--- src/rtl/hamming_21_16_encoder_pipe.sv ---
// Streaming Hamming(21,16) encoder with a two-stage valid/ready pipeline.
// S1 holds the data word and its five parity bits. S2 holds the assembled
// codeword, optionally with one bit flipped. A wrapping counter tracks
// completed output handshakes.
module hamming_21_16_encoder_pipe #(
    parameter bit INJECT_EN = 1'b1,
    parameter int CNT_W     = 16
) (
    input  logic             clk,
    input  logic             rst,
    input  logic             in_valid,
    output logic             in_ready,
    input  logic [15:0]      in_data,
    input  logic             inj_arm,
    input  logic [4:0]       inj_pos,
    output logic             inj_pending,
    output logic             out_valid,
    input  logic             out_ready,
    output logic [20:0]      out_code,
    output logic             out_injected,
    output logic [CNT_W-1:0] word_count
);

    // Parity coverage masks over d[15:0] for parity positions 1,2,4,8,16
    localparam logic [15:0] MASK_P1  = 16'hAD5B;
    localparam logic [15:0] MASK_P2  = 16'h366D;
    localparam logic [15:0] MASK_P4  = 16'hC78E;
    localparam logic [15:0] MASK_P8  = 16'h07F0;
    localparam logic [15:0] MASK_P16 = 16'hF800;

    // Codeword bit index of data bit d[gi]
    localparam int DATA_IDX [16] = '{2, 4, 5, 6, 8, 9, 10, 11, 12, 13, 14, 16, 17, 18, 19, 20};

    // Codeword bit index of parity bit p[gi] (p1,p2,p4,p8,p16)
    localparam int PAR_IDX [5] = '{0, 1, 3, 7, 15};

    logic        s1_valid_q;
    logic [15:0] s1_data_q;
    logic [4:0]  s1_par_q;
    logic [4:0]  par_d;

    logic        s2_valid_q;
    logic [20:0] s2_code_q;
    logic        s2_inj_q;

    logic        inj_pending_q;
    logic [4:0]  inj_pos_q;

    logic [CNT_W-1:0] count_q;

    logic        s2_load;
    logic        accept;
    logic        out_fire;
    logic        arm_ok;
    logic [20:0] code_clean;
    logic [20:0] flip_mask;

    assign s2_load  = s1_valid_q && (!s2_valid_q || out_ready);
    assign in_ready = !s1_valid_q || s2_load;
    assign accept   = in_valid && in_ready;
    assign out_fire = s2_valid_q && out_ready;
    assign arm_ok   = inj_arm && (inj_pos <= 5'd20);

    assign par_d = {^(in_data & MASK_P16), ^(in_data & MASK_P8), ^(in_data & MASK_P4),
                    ^(in_data & MASK_P2),  ^(in_data & MASK_P1)};

    // Scatter S1 data and parity into their codeword positions
    generate
        for (genvar gi = 0; gi < 16; gi++) begin : g_data
            assign code_clean[DATA_IDX[gi]] = s1_data_q[gi];
        end
        for (genvar gi = 0; gi < 5; gi++) begin : g_par
            assign code_clean[PAR_IDX[gi]] = s1_par_q[gi];
        end
    endgenerate

    // A pending injection lands on whichever word moves into S2 next
    assign flip_mask = inj_pending_q ? (21'd1 << inj_pos_q) : 21'd0;

    // S1: capture the accepted word with its parity; empty when S2 drains it
    always_ff @(posedge clk or posedge rst) begin
        if (rst) begin
            s1_valid_q <= 1'b0;
            s1_data_q  <= '0;
            s1_par_q   <= '0;
        end else if (accept) begin
            s1_valid_q <= 1'b1;
            s1_data_q  <= in_data;
            s1_par_q   <= par_d;
        end else if (s2_load) begin
            s1_valid_q <= 1'b0;
        end
    end

    // S2: assemble and optionally corrupt the codeword; hold it while stalled
    always_ff @(posedge clk or posedge rst) begin
        if (rst) begin
            s2_valid_q <= 1'b0;
            s2_code_q  <= '0;
            s2_inj_q   <= 1'b0;
        end else if (s2_load) begin
            s2_valid_q <= 1'b1;
            s2_code_q  <= code_clean ^ flip_mask;
            s2_inj_q   <= inj_pending_q;
        end else if (out_fire) begin
            s2_valid_q <= 1'b0;
        end
    end

    generate
        if (INJECT_EN) begin : g_inj
            // Injection arm: a new arm wins over consumption, so an arm on the
            // consuming cycle stays pending for the following word
            always_ff @(posedge clk or posedge rst) begin
                if (rst) begin
                    inj_pending_q <= 1'b0;
                    inj_pos_q     <= '0;
                end else if (arm_ok) begin
                    inj_pending_q <= 1'b1;
                    inj_pos_q     <= inj_pos;
                end else if (s2_load) begin
                    inj_pending_q <= 1'b0;
                end
            end
        end else begin : g_no_inj
            assign inj_pending_q = 1'b0;
            assign inj_pos_q     = 5'd0;
        end
    endgenerate

    // Output handshake counter, wraps naturally at its width
    always_ff @(posedge clk or posedge rst) begin
        if (rst) begin
            count_q <= '0;
        end else if (out_fire) begin
            count_q <= count_q + 1'b1;
        end
    end

    assign inj_pending  = inj_pending_q;
    assign out_valid    = s2_valid_q;
    assign out_code     = s2_code_q;
    assign out_injected = s2_inj_q;
    assign word_count   = count_q;

endmodule
--- config.mk ---
export PLATFORM = asap7
export DESIGN_NAME = hamming_21_16_encoder_pipe
export DESIGN_NICKNAME = d
export VERILOG_FILES = /design/src/rtl/hamming_21_16_encoder_pipe.sv
export SDC_FILE = /design/constraint.sdc
export NUM_CORES = 1
export LEC_CHECK = 0
export BUFFER_PORTS_ARGS = -buffer_cell BUFx2_ASAP7_75t_R
export CAP_MARGIN = 20
export CORE_UTILIZATION = 57
export CORNER = BC
export DETAILED_ROUTE_END_ITERATION = 7
export PLACE_DENSITY_LB_ADDON = 0.1
export REMOVE_ABC_BUFFERS = 1
export SLEW_MARGIN = 20
export SYNTH_ARGS = -nofsm -noshare
export SYNTH_HDL_FRONTEND = slang
export SYNTH_SLANG_ARGS = --single-unit
--- constraint.sdc ---
# times in ps, capacitances in fF
create_clock -name clk -period 250 [get_ports clk]
set_input_delay 25 -clock clk [delete_from_list [all_inputs] [get_ports clk]]
set_output_delay 25 -clock clk [all_outputs]
set_load 2 [all_outputs]
==> results of run 1 <==
==> sequential cells by signal, summed over array words and instances, names as in the netlist <==
signal / count
out_code: 21
s1_data_q: 16
word_count: 16
inj_pos_q: 5
s1_par_q: 5
inj_pending: 1
out_injected: 1
out_valid: 1
s1_valid_q: 1
==> worst min-delay path, stage by stage <==
cell                 delay [ps]
BUFx2_ASAP7_75t_R            12
OR3x1_ASAP7_75t_R            17
NAND2x1_ASAP7_75t_R           7
==> power by group <==
group	internal (uW)	leakage, uW	switching [uW]
Combinational	297	0.0244	219
Sequential	492	0.00805	91.5
Clock	122	0.00106	134
==> routing by layer <==
layer,vias to the layer above,wire (um),global-route usage
M1,1330,-,-
M2,1824,318,0.177
M3,164,442,0.172
M4,44,70,0.0254
M5,0,44,0.0337
M6,0,0,0
M7,-,0,0
==> worst paths after layout <==
path | from | end | slack, ps | depth (start not counted)
worst max-delay path | out_valid | word_count[15] | 30 | 5
worst min-delay path | out_ready | s1_valid_q | 3 | 3
worst max register to register | out_valid | word_count[15] | 30 | 5
worst min register to register | inj_pending | inj_pending | 42 | 1
max in group asynchronous | rst | s1_data_q[6] | 170 | 4
min in group asynchronous | rst | word_count[10] | 5 | 3
==> through the flow <==
stage | util | area (sq um)
2_1_floorplan | - | 54.8
3_3_place_gp | 0.687 | 62.1
3_5_place_dp | 0.687 | 62.1
4_1_cts | 0.722 | 65.2
5_1_grt | 0.722 | 65.2
6_report | 0.722 | 65.2
==> Yosys cell counts <==
master and n:
AND2x2_ASAP7_75t_R 12, AND3x1_ASAP7_75t_R 12, AND4x1_ASAP7_75t_R 5, AO21x1_ASAP7_75t_R 28, BUFx2_ASAP7_75t_R 12, DFFASRHQNx1_ASAP7_75t_R 67
INVx1_ASAP7_75t_R 49, NAND2x1_ASAP7_75t_R 26, NOR2x1_ASAP7_75t_R 26, OA21x2_ASAP7_75t_R 29, OAI21x1_ASAP7_75t_R 5, OR2x2_ASAP7_75t_R 4
OR3x1_ASAP7_75t_R 5, OR4x1_ASAP7_75t_R 2, OR5x1_ASAP7_75t_R 3, TIEHIx1_ASAP7_75t_R 1, XNOR2x1_ASAP7_75t_R 1, XNOR2x2_ASAP7_75t_R 55
XOR2x2_ASAP7_75t_R 5
==> layout by cell type, fill, tap and decap left out, drive strengths merged <==
| cell type | netlist | routed |
|---|---|---|
| BUF | 12 | 107 |
| OAI21 | 5 | 5 |
| OR2 | 4 | 4 |
| DFFASRHQN | 67 | 67 |
| INV | 49 | 50 |
| XNOR2 | 56 | 56 |
| OR3 | 5 | 5 |
| OR5 | 3 | 3 |
| XOR2 | 5 | 5 |
| TIEHI | 1 | 67 |
| AND3 | 12 | 12 |
| AO21 | 28 | 28 |
| OA21 | 29 | 29 |
| AND2 | 12 | 12 |
| NAND2 | 26 | 26 |
| NOR2 | 26 | 26 |
| OR4 | 2 | 2 |
| AND4 | 5 | 5 |
==> kinds of logic (layout without fill, tap and decap cells) <==
family | count (synthesis) | after routing | synth area share
other cells | 1 | 67 | 0.000829
simple gates | 95 | 95 | 0.161
compound gates | 62 | 62 | 0.114
xor+xnor | 61 | 61 | 0.186
buf+inv | 61 | 157 | 0.0572
flops | 67 | 67 | 0.481
==> what timing repair did <==
| action | in CTS | in global routing |
|---|---|---|
| hold endpoints to repair | 47 | 0 |
| setup endpoints to repair | 0 | 0 |
| hold buffers | 23 | 0 |
==> area by class of cell <==
type,count,share of cell area
Tie cell,67,0.0449
Sequential cell,67,0.389
Clock buffer,14,0.0212
Tap cell,70,0.0313
Multi-Input combinational cell,218,0.372
Inverter,49,0.0331
Timing Repair Buffer,93,0.107
Clock inverter,1,0.00112
==> run summary, run 1 <==
• **Reg area** 25.4 sq um
• **post-cts repair resize count** 0
• **capturing element type of the critical path** flop
• **flop and latch count out of synthesis** 67
• **detailed-placement wirelength estimate** 667 um
• **Area Growth Syn to Fin** 23.7%
• **number of sinks driven by the clock tree** 67
• **global-route wire length before repair** 1460 um
• **cell count after placement** 541
• **number of diodes added for antenna fixing** 0
• **cell with the most instances on the worst path** OR5x1_ASAP7_75t_R
• **CP Cell Sequence** OR2x2, OR5x1, OR5x1, OR3x1, XNOR2x1
• **sum of overflow across all layers after global routing** 0
• **library cell contributing the largest single delay on the critical path** DFFASRHQNx1_ASAP7_75t_R
• **worst setup slack after layout** 30.3 ps
• **fraction of final layout cells sized beyond drive strength 1** 0.420
• **All-Layer GR Usage** 0.0830
• **crit path launch type** flop
• **actual slew at the worst max-slew pin** 102 ps
• **non-filler cells in the finished layout** 579
• **number of nets in the finished design** 531
• **post-placement worst setup slack** 34.7 ps
• **number of rows created at floorplan** 35
• **required time worst endpoint** 282 ps
• **relative slew slack** 0.681
• **CTS root buf** BUFx2_ASAP7_75t_R
• **worst hold-check path type** primary input to flop
• **clock latency at the later pin of the worst-skew pair** 45 ps
• **maximum number of pins on one net before global-route repair** 44
• **Placeable Area** 90.3 sq um
• **floorplan die height** 11.6 um
• **vias per cell** 5.81
• **post-synthesis area per instance** 0.152 sq um
• **worst setup path class** flop to flop
• **Distinct cells, synth** 19
• **number of input and output port buffers inserted** 66
• **dominant delay contributor by cell family on the critical path** simple AND/OR/NAND/NOR gates
• **CTS buffer count** 9
• **worst setup skew after layout** 4.22 ps
• **total die area** 135 sq um
• **maximum ir drop on the vdd rail** 0.00644 V
• **Total Power Consumption** 1360 uW
• **Critical Path Fanout Max** 5
• **Final Hold Slack** 3.25 ps
• **# fillers** 465
• **Worst Path Arrival** 252 ps
• **1st-iter DRT viols** 54
• **Power Density** 20800 mW/mm^2
• **Final Hold Fails** 0
• **antenna violation net count after detailed routing** 0
• **reported max-cap violation count** 0
• **count of TritonRoute iterations in the first routing pass** 3
• **clock period minus worst slack** 220 ps
• **remaining design rule violation count** 0
• **Post-CTS Repair Setup Buffers** 0
• **Seq/Total Area, Yosys** 0.481
• **number of synthesis warnings** 1
• **final-layout setup total negative slack** 0 ps
• **buffers from clock root to sink, at most** 2
• **highest cell delay on the worst timing path** 54 ps
• **post-synthesis cell area** 52.8 sq um
• **final worst path period share** 0.879
• **horizontal extent of the die** 11.6 um
• **run status** finished clean
• **IO Pins** 67
• **cell types occupying the most area after synthesis** DFFASRHQNx1_ASAP7_75t_R 48%, XNOR2x2_ASAP7_75t_R 17%, OA21x2_ASAP7_75t_R 5.6%
• **Final Max Tran Viols** 0
• **CTS tree** built
• **final setup violation count** 0
• **post-synthesis instance total** 347
• **overall via count from detail_route** 3362
• **share of the synthesized area in the top cell type** 0.481
• **wire per inst** 1.51 um
• **sum of buffers and inverters on the critical path** 0
• **via count of the first global-routing pass** 3184
• **leakage component of the power** 0.0335 uW
• **wire length after detailed routing** 875 um
• **effective utilization at floorplan** 0.584
• **RSZ-0062 raised after global routing** no
• **Yosys top cell by area** DFFASRHQNx1_ASAP7_75t_R
• **Placer Congestion** 0.513
• **fmax** 4.55 GHz
• **level count of the clock H-tree** 3
• **multi-input logic area** 24.3 sq um
• **clock transition at the registers of the reported paths** 22 ps
Power figures use the tool's default switching activity.
==> inputs of run 2 (changes only) <==
==> constraint.sdc (replaced) <==
# times in ps, capacitances in fF
create_clock -name clk -period 240 [get_ports clk]
set_input_delay 24 -clock clk [delete_from_list [all_inputs] [get_ports clk]]
set_output_delay 24 -clock clk [all_outputs]
set_load 2 [all_outputs]
==> run summary, run 2 (synthesis gave the netlist of run 1 again) <==
• **maximum number of pins on one net before global-route repair** 42
• **number of sinks driven by the clock tree** 67
• **combinational share of power** 0.390
• **leakage component of the power** 0.0336 uW
• **worst setup path end** word_count[15]
• **number of rows created at floorplan** 35
• **post-route cell area** 65.6 sq um
• **startpoint of the worst-slack reg-to-reg timing path** out_valid
• **Final Hold Slack** 2.21 ps
• **Placeable Area** 90.3 sq um
• **All-Layer GR Usage** 0.0864
• **clock transition at the registers of the reported paths** 28 ps
• **crit path launch type** flop
• **reported max-cap violation count** 0
• **global-route wire length before repair** 1510 um
• **Total Power Consumption** 1390 uW
• **clock period minus worst slack** 220 ps
• **Area Growth Syn to Fin** 24.4%
• **RSZ-0062 raised after global routing** no
• **Final Max Tran Viols** 0
• **total die area** 135 sq um
• **post-placement worst setup slack** 24.9 ps
• **CTS tree** built
• **Worst Path Arrival** 255 ps
• **Critical Path Fanout Max** 5
• **actual slew at the worst max-slew pin** 103 ps
• **Final Hold Fails** 0
• **worst setup slack after layout** 20.4 ps
• **switching fraction of total power** 0.357
• **share of the core filled with cells** 0.726
• **effective utilization at floorplan** 0.584
• **fmax** 4.55 GHz
• **endpoint of the worst register-to-register path** word_count[15]
• **Placer Congestion** 0.512
• **commonest non-fill, non-tap cell in the layout** BUFx2_ASAP7_75t_R
• **clock latency at the later pin of the worst-skew pair** 48 ps
• **required time worst endpoint** 275 ps
• **worst hold-check path type** primary input to flop
• **number of nets in the finished design** 538
• **horizontal extent of the die** 11.6 um
• **worst setup skew after layout** 4.39 ps
• **Power Density** 21200 mW/mm^2
• **reported net switching power** 497 uW
• **IO Pins** 67
• **Setup crit start** out_valid
• **fraction of final layout cells sized beyond drive strength 1** 0.429
• **maximum ir drop on the vdd rail** 0.00670 V
• **sum of overflow across all layers after global routing** 0
• **worst reg-to-reg setup slack** 20 ps
• **relative slew slack** 0.679
• **number of diodes added for antenna fixing** 0
• **commonest cells after routing, fill and taps aside** 105 x BUFx2_ASAP7_75t_R, 67 x DFFASRHQNx1_ASAP7_75t_R, 67 x TIEHIx1_ASAP7_75t_R
• **flip-flop count of the largest register after layout** 21
• **antenna violation net count after detailed routing** 0
• **Post-CTS Repair Setup Buffers** 0
• **Internal Dissipation** 895 uW
• **vias per cell** 5.85
• **final worst path period share** 0.915
• **overall via count from detail_route** 3432
• **number of input and output port buffers inserted** 66
• **worst setup path class** flop to flop
• **capturing element type of the critical path** flop
• **detailed-placement wirelength estimate** 682 um
• **run status** finished clean
• **CTS buffer count** 9
• **via count of the first global-routing pass** 3291
• **count of TritonRoute iterations in the first routing pass** 2
• **cell count of the worst reg-to-reg path** 5
• **proportion of power drawn by flip-flops and latches** 0.437
• **wire length after detailed routing** 909 um
• **buffers from clock root to sink, at most** 2
• **start point of the worst hold path** inj_arm
• **final setup violation count** 0
• **Placement Cell Area** 62.2 sq um
• **remaining design rule violation count** 0
• **wire per inst** 1.55 um
• **fraction of power consumed by the clock network** 0.173
• **CTS root buf** BUFx2_ASAP7_75t_R
• **floorplan die height** 11.6 um
• **level count of the clock H-tree** 3
• **1st-iter DRT viols** 50
## run 2: changes by cell type in the layout (fill, tap and decap cells not counted), sizes merged
cell	change
INV	+6
BUF	+2
## run 2: cell type report
| cell class | count | area (sq um) |
|---|---|---|
| Fill cell | 460 | 24.7 |
| Inverter | 49 | 2.16 |
| Clock inverter | 7 | 0.612 |
| Clock buffer | 9 | 0.656 |
| Timing Repair Buffer | 100 | 7.52 |
| Sequential cell | 67 | 25.4 |
| Tie cell | 67 | 2.93 |
| Tap cell | 70 | 2.04 |
| Multi-Input combinational cell | 218 | 24.3 |
## run 2: stage by stage
stage,TNS [ps],cells
finish,0,587
global route,0,587
CTS,0,583
detailed placement,0,541
global placement,0,541
floorplan,-6.66,401
## run 2: layer usage
| layer | up-vias | track usage | wire length, um | part of all wire |
|---|---|---|---|---|
| M1 | 1346 | - | - | - |
| M2 | 1880 | 0.190 | 339 | 0.37 |
| M3 | 159 | 0.176 | 468 | 0.51 |
| M4 | 47 | 0.0228 | 59 | 0.065 |
| M5 | 0 | 0.0364 | 42 | 0.046 |
| M6 | 0 | 0 | 0 | 0 |
| M7 | - | 0 | 0 | 0 |
## run 2: power by group through the flow
stage | registers, uW | logic [uW] | clock network [uW]
2_1_floorplan | 611 | 411 | 0
5_1_grt | 616 | 569 | 257
4_1_cts | 609 | 545 | 244
6_report | 609 | 542 | 241
3_3_place_gp | 618 | 529 | 0
3_5_place_dp | 620 | 534 | 0
## run 2: worst max-delay path: stages, from the launching register on
cell and delay (ps):
DFFASRHQNx1_ASAP7_75t_R 55, OR2x2_ASAP7_75t_R 23, OR5x1_ASAP7_75t_R 45, OR5x1_ASAP7_75t_R 45, OR3x1_ASAP7_75t_R 28, XNOR2x1_ASAP7_75t_R 10
## run 2: how the worst min path moves through the flow
stage	slack (ps)	endpoint	cells after the start
2_1_floorplan	24	s1_valid_q	2
3_3_place_gp	40	s1_valid_q	3
3_5_place_dp	40	s1_valid_q	3
4_1_cts	0.04	inj_pos_q[0]	3
5_1_grt	0.4	s1_data_q[2]	3
6_report	2	inj_pending	3
## run 2: what timing repair did
| item | CTS | global route |
|---|---|---|
| hold endpoints to repair | 55 | 4 |
| hold buffers | 26 | 4 |
| resized for setup | 0 | 0 |
